--- config.mk ---
export PLATFORM = ihp-sg13g2
export DESIGN_NAME = kim_divider_nbit_seq_flat
export DESIGN_NICKNAME = d
export VERILOG_FILES = /design/src/rtl/kim_divider_nbit_seq_pkg.sv /design/src/rtl/kim_divider_nbit_seq_if.sv /design/src/rtl/kim_divider_nbit_seq_sub.sv /design/src/rtl/kim_divider_nbit_seq.sv /design/src/flat_wrapper.sv
export SDC_FILE = /design/constraint.sdc
export NUM_CORES = 1
export LEC_CHECK = 0
export ABC_AREA = 1
export BUFFER_PORTS_ARGS = -buffer_cell sg13g2_buf_2
export CAP_MARGIN = 20
export CORE_MARGIN = 30
export CORE_UTILIZATION = 31
export CTS_CLUSTER_SIZE = 5
export DETAILED_ROUTE_END_ITERATION = 12
export PLACE_DENSITY = 0.48
export SYNTH_ARGS = -nofsm -noshare
export SYNTH_HDL_FRONTEND = slang
export SYNTH_SLANG_ARGS = --single-unit
export TNS_END_PERCENT = 10
--- constraint.sdc ---
create_clock -name clk -period 11.6 [get_ports clk]
set_clock_uncertainty 0.2 [all_clocks]
set_input_delay 2.32 -clock clk [delete_from_list [all_inputs] [get_ports clk]]
set_output_delay 2.32 -clock clk [all_outputs]
set_load 0.02 [all_outputs]
--- src/rtl/kim_divider_nbit_seq_pkg.sv ---
// Shared definitions for the sequential restoring divider: FSM states and width defaults.
package kim_div_pkg;

  localparam int DIV_W_DEF = 32;
  localparam int CNT_W_DEF = $clog2(DIV_W_DEF + 1);

  typedef enum logic [1:0] {
    IDLE = 2'd0,
    CALC = 2'd1,
    DONE = 2'd2
  } state_t;

endpackage

--- src/rtl/kim_divider_nbit_seq_if.sv ---
// Request/result bundle between the EX stage and the divider.
interface kim_divider_nbit_seq_if
  import kim_div_pkg::*;
#(
  parameter int W = DIV_W_DEF
) ();
  logic         start;
  logic         is_signed;
  logic [W-1:0] a;
  logic [W-1:0] b;
  logic         busy;
  logic         done;
  logic [W-1:0] quotient;
  logic [W-1:0] remainder;
  logic         div_by_zero;

  modport master (
    output start, is_signed, a, b,
    input  busy, done, quotient, remainder, div_by_zero
  );

  modport slave (
    input  start, is_signed, a, b,
    output busy, done, quotient, remainder, div_by_zero
  );
endinterface

--- src/rtl/kim_divider_nbit_seq_sub.sv ---
// Unsigned n-bit subtractor; borrow is set when a < b.
module kim_subtractor_nbit_p #(
  parameter int SUB_DATA_WIDTH = 33
) (
  input  logic [SUB_DATA_WIDTH-1:0] a,
  input  logic [SUB_DATA_WIDTH-1:0] b,
  output logic [SUB_DATA_WIDTH-1:0] y,
  output logic                      borrow
);
  assign {borrow, y} = {1'b0, a} - {1'b0, b};
endmodule

--- src/rtl/kim_divider_nbit_seq.sv ---
// Multi-cycle restoring divider for DIV/DIVU: one quotient bit per cycle,
// quotient to LO, remainder to HI.
module kim_divider_nbit_seq
  import kim_div_pkg::*;
#(
  parameter int DIV_DATA_WIDTH = DIV_W_DEF
) (
  input logic clk,
  input logic reset,
  kim_divider_nbit_seq_if.slave dif
);
  localparam int N  = DIV_DATA_WIDTH;
  localparam int CW = $clog2(N + 1);

  state_t        state;
  logic [N-1:0]  dvd, dvs, rem;
  logic [CW-1:0] cnt;
  logic          qneg, rneg;
  logic          busy_r, done_r, dbz_r;
  logic [N-1:0]  quo_r, rem_r;

  logic [N:0]    t, d;
  logic          brw;
  logic [N-1:0]  rem_nx, dvd_nx, q_fin, r_fin, a_mag, b_mag;

  assign t = {rem, dvd[N-1]};

  kim_subtractor_nbit_p #(.SUB_DATA_WIDTH(N + 1)) u_sub (
    .a      (t),
    .b      ({1'b0, dvs}),
    .y      (d),
    .borrow (brw)
  );

  // Quotient bits share the dividend register, entering at bit 0.
  always_comb begin
    rem_nx = brw ? t[N-1:0] : d[N-1:0];
    dvd_nx = {dvd[N-2:0], ~brw};
    q_fin  = qneg ? -dvd_nx : dvd_nx;
    r_fin  = rneg ? -rem_nx : rem_nx;
    a_mag  = (dif.is_signed && dif.a[N-1]) ? -dif.a : dif.a;
    b_mag  = (dif.is_signed && dif.b[N-1]) ? -dif.b : dif.b;
  end

  always_ff @(posedge clk) begin
    if (reset) begin
      state  <= IDLE;
      busy_r <= 1'b0;
      done_r <= 1'b0;
      dbz_r  <= 1'b0;
      quo_r  <= '0;
      rem_r  <= '0;
      dvd    <= '0;
      dvs    <= '0;
      rem    <= '0;
      cnt    <= '0;
      qneg   <= 1'b0;
      rneg   <= 1'b0;
    end else begin
      case (state)
        IDLE: begin
          done_r <= 1'b0;
          if (dif.start) begin
            busy_r <= 1'b1;
            if (dif.b == '0) begin
              // Divide-by-zero skips CALC and reports the MIPS-style result.
              state  <= DONE;
              done_r <= 1'b1;
              quo_r  <= '1;
              rem_r  <= dif.a;
              dbz_r  <= 1'b1;
            end else begin
              state <= CALC;
              dvd   <= a_mag;
              dvs   <= b_mag;
              rem   <= '0;
              cnt   <= '0;
              qneg  <= dif.is_signed & (dif.a[N-1] ^ dif.b[N-1]);
              rneg  <= dif.is_signed & dif.a[N-1];
            end
          end
        end
        CALC: begin
          rem <= rem_nx;
          dvd <= dvd_nx;
          cnt <= cnt + 1'b1;
          if (cnt == CW'(N - 1)) begin
            quo_r  <= q_fin;
            rem_r  <= r_fin;
            dbz_r  <= 1'b0;
            done_r <= 1'b1;
            state  <= DONE;
          end
        end
        DONE: begin
          done_r <= 1'b0;
          busy_r <= 1'b0;
          state  <= IDLE;
        end
        default: begin
          done_r <= 1'b0;
          busy_r <= 1'b0;
          state  <= IDLE;
        end
      endcase
    end
  end

  assign dif.busy        = busy_r;
  assign dif.done        = done_r;
  assign dif.quotient    = quo_r;
  assign dif.remainder   = rem_r;
  assign dif.div_by_zero = dbz_r;

endmodule

--- src/flat_wrapper.sv ---
// flat-port wrapper written by rule: the top's interface ports become plain ports
module kim_divider_nbit_seq_flat import kim_div_pkg::*;
#(
  parameter int DIV_DATA_WIDTH = DIV_W_DEF
)
  (clk, reset, dif_start, dif_is_signed, dif_a, dif_b, dif_busy, dif_done, dif_quotient, dif_remainder, dif_div_by_zero);
  kim_divider_nbit_seq_if #(.W(32)) dif_i ();
  input logic clk;
  input logic reset;
  input wire logic [$bits(dif_i.start)-1:0] dif_start;
  input wire logic [$bits(dif_i.is_signed)-1:0] dif_is_signed;
  input wire logic [$bits(dif_i.a)-1:0] dif_a;
  input wire logic [$bits(dif_i.b)-1:0] dif_b;
  output wire logic [$bits(dif_i.busy)-1:0] dif_busy;
  output wire logic [$bits(dif_i.done)-1:0] dif_done;
  output wire logic [$bits(dif_i.quotient)-1:0] dif_quotient;
  output wire logic [$bits(dif_i.remainder)-1:0] dif_remainder;
  output wire logic [$bits(dif_i.div_by_zero)-1:0] dif_div_by_zero;
  assign dif_i.start = dif_start;
  assign dif_i.is_signed = dif_is_signed;
  assign dif_i.a = dif_a;
  assign dif_i.b = dif_b;
  assign dif_busy = dif_i.busy;
  assign dif_done = dif_i.done;
  assign dif_quotient = dif_i.quotient;
  assign dif_remainder = dif_i.remainder;
  assign dif_div_by_zero = dif_i.div_by_zero;
  kim_divider_nbit_seq #(.DIV_DATA_WIDTH(DIV_DATA_WIDTH)) u_core (.clk(clk), .reset(reset), .dif(dif_i));
endmodule
==> impl_metrics.ini, run 1 <==
[clock_tree]
numCtsBuffers = 49
hold_buffers = 0
clockBufferDepth = 3
path_clk_slew_ns = 0.03
clock-sinks = 173
htree_levels = 5
cts_tree = done
post_cts.repair.setup_buffers = 0
clock_latency_ns = 0.38
cts_resized = 0
cts-root-buf = buf_8

[sta]
max_freq_ghz = 0.1458
fin_crit_sh = 0.5914
fin_tns_setup_ns = 0
rsz0062_at_grt = false
slew_headroom = 0.7969
worst_slack_ns = 4.739
hold_viol = 0
finalMaxSlewViolations = 0
fin_crit_ns = 6.861
fanout_violations = 1
setup_viol = 0
tightest_slew_ns = 0.5092

[synthesis]
syn-cell-area_sq_mm = 0.02127
ys.flop_type = dfrbpq_1
ys_ff_latch = 173
synthCells = 1669
avgSynthCellArea_sq_um = 12.75
synthTopCellsByCount = a21oi_1, nor2_1, nand2_1
yosys-top-cells-area = dfrbpq_1, a21oi_1, nor2_1, o21ai_1, nand2_1
synth.distinct_cells = 30
yosys_warnings = 1
synth_seq_area_share = 0.3984
synth_area_leader_cell = dfrbpq_1
yosysMostFrequentCell = a21oi_1
netlist.area_leader.share = 0.3984

[run_status]
status = finished, violations left
violations = fanout limit

[place]
gp_congestion = 0.5013
pre_cts_ws_ns = 4.309
dp_hpwl_mm = 47.66
io_buffers = 134

[critical_path]
start_kind = primary input
crit_type = in -> reg
slowest_delay_ns = 0.24
cp_data_required_time_ns = 11.66
reg2regPathDepth = 44
slowest_stage = nor4_1
cp-startpoint = dif_b[0]
cp-end-kind = flip-flop
critPathMaxFanout = 8
regToRegSetupSlack_ns = 6.42
r2r_start = u_core.dvd[31]$_SDFFE_PP0P_
r2r-end = u_core.dif.remainder[31]$_SDFFE_PP0P_
arrival_ns = 6.92

[routing]
ant_nets = 0
route.detailed.drc = 0
drt-total-wl_mm = 57.26
drt_iter0_markers = 567
firstDrtPassIters = 4
routedWlPerCell_um = 27.73
vias = 11869
via_per_inst = 5.748

[run]
maxCapViolCount = 0

[layout]
drive_gt1_frac = 0.1075
nFillCells = 4608
num_antenna_cells = 0
synthToLayoutAreaGrowth_pct = 19.87
postLayoutCoreUtil = 0.3737
num-nets-final = 2122

[global_routing]
grt_pass1_wl_mm = 84.52
grt_pass1_vias = 11922
grt_max_degree = 17
grt_overflow = 0
grt_usage = 0.07204
grt_antenna_before_repair = 0

[die]
initial_core_util = 0.3118
core-area_sq_mm = 0.06823
rows = 69
die-area_sq_mm = 0.1037
die_width_um = 322.0
dieHeight_um = 322.0
taps = 0
io_pins = 135

[pwr]
p_per_area_mw_per_mm2 = 77.82
p_leak_nw = 2740
max-vdd-ir-drop_v = 0.001160

[hold_path]
worst_hold_path.endpoint = u_core.cnt[2]$_SDFFE_PP0P_
hold_path_depth = 1
min_path_type = reg -> reg
hp-start = u_core.cnt[2]$_SDFFE_PP0P_
==> kinds of logic after synthesis <==
kind of cell | count (synthesis) | share of synthesized area
simple gates | 686 | 0.2631
flops | 173 | 0.3984
xor+xnor | 75 | 0.05118
buf+inv | 251 | 0.07327
compound gates | 482 | 0.2129
other cells | 1 | 0.0003412
mux | 1 | 0.0008530
==> through the flow <==
step	area [sq um]	total power, mW	hold WS, ns	std cells
floorplan	22520	1.227	0.05075	1841
global placement	23920	1.368	0.06463	2003
detailed placement	23920	1.371	0.07477	2003
CTS	25500	1.996	0.08361	2065
global route	25500	2.085	0.1058	2065
finish	25500	1.984	0.08245	2065
==> layout by cell type, fill, tap and decap left out, types with 12 or more instances in the layout <==
master / count
nor2_1: 230
o21ai_1: 179
buf_1: 122
a221oi_1: 16
nand2_1: 221
dfrbpq_1: 173
buf_2: 134
nand3_1: 39
nand4_1: 13
nand2_2: 28
xor2_1: 21
xnor2_1: 54
inv_1: 167
buf_16: 16
nand3b_1: 14
buf_8: 33
nand2b_1: 39
nor3_1: 42
tiehi: 173
a21o_1: 12
a21oi_1: 263
nor2b_1: 31
==> area by class of cell <==
| class | instances | area (sq um) | share of cell area |
|---|---|---|---|
| multi-input cells | 1244 | 11230 | 0.4405 |
| flip-flops and latches | 173 | 8475 | 0.3324 |
| repair buffers | 256 | 2101 | 0.08240 |
| clock buffers | 49 | 1504 | 0.05899 |
| tie cells | 173 | 1256 | 0.04924 |
| inverters | 157 | 860.0 | 0.03373 |
| clock inverters | 13 | 70.76 | 0.002775 |
==> report_power, final <==
part | internal (mW) | switching, mW
Sequential | 0.882 | 0.0308
Clock | 0.413 | 0.206
Combinational | 0.153 | 0.298
Total | 1.45 | 0.534
==> critical path, delay by kind of cell <==
| kind | cells | cell delay [ns] |
|---|---|---|
| buf+inv | 14 | 1.48 |
| simple gates | 26 | 3.10 |
| compound gates | 1 | 0.07 |
==> sequential cells by signal (all words and copies together) (netlist names) <==
register                cells
u_core.dif.busy             1
u_core.rneg                 1
u_core.rem                 32
u_core.dif.remainder       32
u_core.qneg                 1
u_core.dvs                 32
u_core.dif.quotient        32
u_core.dvd                 32
u_core.dif.div_by_zero      1
u_core.cnt                  6
u_core.dif.done             1
u_core.state                2
==> how the worst max path moves through the flow <==
stage | end | slack, ns | depth (start not counted)
6_report | u_core.dif.quotient[15]$_SDFFE_PP0P_ | 4.74 | 41
5_1_grt | u_core.dif.quotient[18]$_SDFFE_PP0P_ | 4.07 | 41
4_1_cts | u_core.dif.quotient[20]$_SDFFE_PP0P_ | 4.71 | 41
3_5_place_dp | u_core.dif.quotient[20]$_SDFFE_PP0P_ | 4.31 | 41
3_3_place_gp | u_core.dif.quotient[19]$_SDFFE_PP0P_ | 4.43 | 41
2_1_floorplan | u_core.dvd[30]$_SDFFE_PP0P_ | 5.80 | 48
==> layer usage <==
metal   share of wire  routed length, um  global-route usage
Metal2           0.52              29800              0.1724
Metal3           0.46              26120              0.1206
Metal4          0.022               1276                   0
Metal5         0.0011                 64                   0
No activity file was read; power rests on OpenSTA's default activity.
==> run 2: changes to the inputs <==
- PLACE_DENSITY: 0.48 -> 0.5
- clock period: 11.6 -> 5.7 ns (I/O delays scaled with it)
==> impl_metrics.ini, run 2 (same netlist as run 1, synthesis figures left out) <==
[routing]
routedWlPerCell_um = 27.80
route.detailed.drc = 0
wl_metal3_mm = 26.15
vias = 11916
metal4_length_mm = 2.475
top_layer = Metal5
wl_metal2_mm = 29.04
via_per_inst = 5.743
firstDrtPassIters = 5
ant_nets = 0
drt_iter0_markers = 699
drt-total-wl_mm = 57.68

[die]
dieHeight_um = 322.0
initial_core_util = 0.3118
taps = 0
die-area_sq_mm = 0.1037
io_pins = 135
rows = 69
core-area_sq_mm = 0.06823
die_width_um = 322.0

[clock_tree]
post_cts.repair.setup_buffers = 0
numCtsBuffers = 49
htree_levels = 5
clock_latency_ns = 0.39
clock-sinks = 173
clockBufferDepth = 3
path_clk_slew_ns = 0.03
cts_tree = done
cts-root-buf = buf_8

[sta]
finalMaxSlewViolations = 0
fin_crit_ns = 5.101
fin_crit_sh = 0.8949
slew_headroom = 0.7738
fanout_violations = 1
max_freq_ghz = 0.1961
tightest_slew_ns = 0.5671
rsz0062_at_grt = false
fin_tns_setup_ns = 0
setup_viol = 0
hold_viol = 0

[layout]
num-nets-final = 2132
final_area_sq_mm = 0.02563
layout_common_cells = a21oi_1, nor2_1, nand2_1, o21ai_1
postLayoutCoreUtil = 0.3756
num_antenna_cells = 0
fin_cells = 2075
layout_commonest_cell = a21oi_1
drive_gt1_frac = 0.1113
synthToLayoutAreaGrowth_pct = 20.48

[critical_path]
regToRegSetupSlack_ns = 0.60
crit_type = reg -> reg
cp_data_required_time_ns = 5.76
arrival_ns = 5.16
start_kind = flip-flop
critPathMaxFanout = 8
r2r_start = u_core.dvs[0]$_SDFFE_PP0P_
path_common_cell = nand2_2
crit_end = u_core.dif.quotient[28]$_SDFFE_PP0P_
r2r-end = u_core.dif.quotient[28]$_SDFFE_PP0P_
cp-startpoint = u_core.dvs[0]$_SDFFE_PP0P_
reg2regPathDepth = 52
cp-end-kind = flip-flop
slowest_delay_ns = 0.26
slowest_stage = nor3_1

[place]
io_buffers = 134
gp_congestion = 0.5007
dp_hpwl_mm = 47.72
dp.cells = 2013
placed_cell_area_sq_mm = 0.02405

[pwr]
max-vdd-ir-drop_v = 0.007691
swShare = 0.2713
p_clk_frac = 0.312
p_int_mw = 2.952
seqPwrFrac = 0.458
comb_power_share = 0.229
power.switching_mw = 1.100
p_leak_nw = 2739
p_per_area_mw_per_mm2 = 158.2

[run_status]
violations = fanout limit
status = finished, violations left

[global_routing]
grt_overflow = 0
grt_pass1_wl_mm = 84.82
grt_antenna_before_repair = 0
grt_usage = 0.07246
grt_max_degree = 17
grt_pass1_vias = 11897

[hold_path]
min_path_type = reg -> reg

[run]
maxCapViolCount = 0
[run 2: final cells by class]
| cell class | instances | area, sq um |
|---|---|---|
| Tie cell | 173 | 1256 |
| Multi-Input combinational cell | 1244 | 11230 |
| Timing Repair Buffer | 266 | 2228 |
| Clock inverter | 13 | 70.76 |
| Clock buffer | 49 | 1504 |
| Fill cell | 4582 | 42600 |
| Sequential cell | 173 | 8475 |
| Inverter | 157 | 860.0 |
[run 2: what timing repair did]
action / 4_1_cts / 5_1_grt
hold buffers: 0 / 0
setup endpoints to repair: 0 / 19
gates resized for setup: 0 / 2
[run 2: worst max-delay path, delay by kind of cell, from the launching register on]
kind | cells | cell delay, ns
XOR/XNOR | 1 | 0.11
AND/OR/NAND/NOR | 44 | 3.69
buffers and inverters | 3 | 0.36
AO/OA/AOI/OAI | 4 | 0.37
flip-flops | 1 | 0.23
[run 2: worst min path at each step]
| stage | slack (ns) | cells past startpoint | from | to |
|---|---|---|---|---|
| final | 0.08 | 1 | u_core.cnt[2]$_SDFFE_PP0P_ | u_core.cnt[2]$_SDFFE_PP0P_ |
| after detailed placement | 0.06 | 1 | u_core.cnt[2]$_SDFFE_PP0P_ | u_core.cnt[2]$_SDFFE_PP0P_ |
| after CTS | 0.07 | 1 | u_core.cnt[2]$_SDFFE_PP0P_ | u_core.cnt[2]$_SDFFE_PP0P_ |
| after global placement | 0.06 | 1 | u_core.cnt[2]$_SDFFE_PP0P_ | u_core.cnt[2]$_SDFFE_PP0P_ |
| after global routing | 0.09 | 1 | u_core.cnt[2]$_SDFFE_PP0P_ | u_core.cnt[2]$_SDFFE_PP0P_ |
| after floorplan | 0.05 | 1 | u_core.cnt[2]$_SDFFE_PP0P_ | u_core.cnt[2]$_SDFFE_PP0P_ |
[run 2: through the flow]
| stage | power (mW) | setup slack [ns] | hold WS (ns) |
|---|---|---|---|
| 2_1_floorplan | 2.496 | 1.082 | 0.05075 |
| 3_3_place_gp | 2.794 | 0.06668 | 0.06188 |
| 3_5_place_dp | 2.801 | 0.007808 | 0.06440 |
| 4_1_cts | 4.080 | 0.4273 | 0.07231 |
| 5_1_grt | 4.261 | 0.01913 | 0.09492 |
| 6_report | 4.055 | 0.5993 | 0.07502 |
[run 2: routing by layer]
metal,track usage,up-vias
Metal1,-,6276
Metal2,0.1753,5342
Metal3,0.1192,296
Metal4,0.0007801,2
Metal5,0,-
[run 2: power by group through the flow]
stage | combinational, mW | clock, mW | sequential (mW)
after floorplan | 0.624 | 0 | 1.87
after global placement | 0.921 | 0 | 1.87
after detailed placement | 0.926 | 0 | 1.87
after CTS | 0.931 | 1.29 | 1.86
after global routing | 1.05 | 1.35 | 1.87
final | 0.930 | 1.27 | 1.86
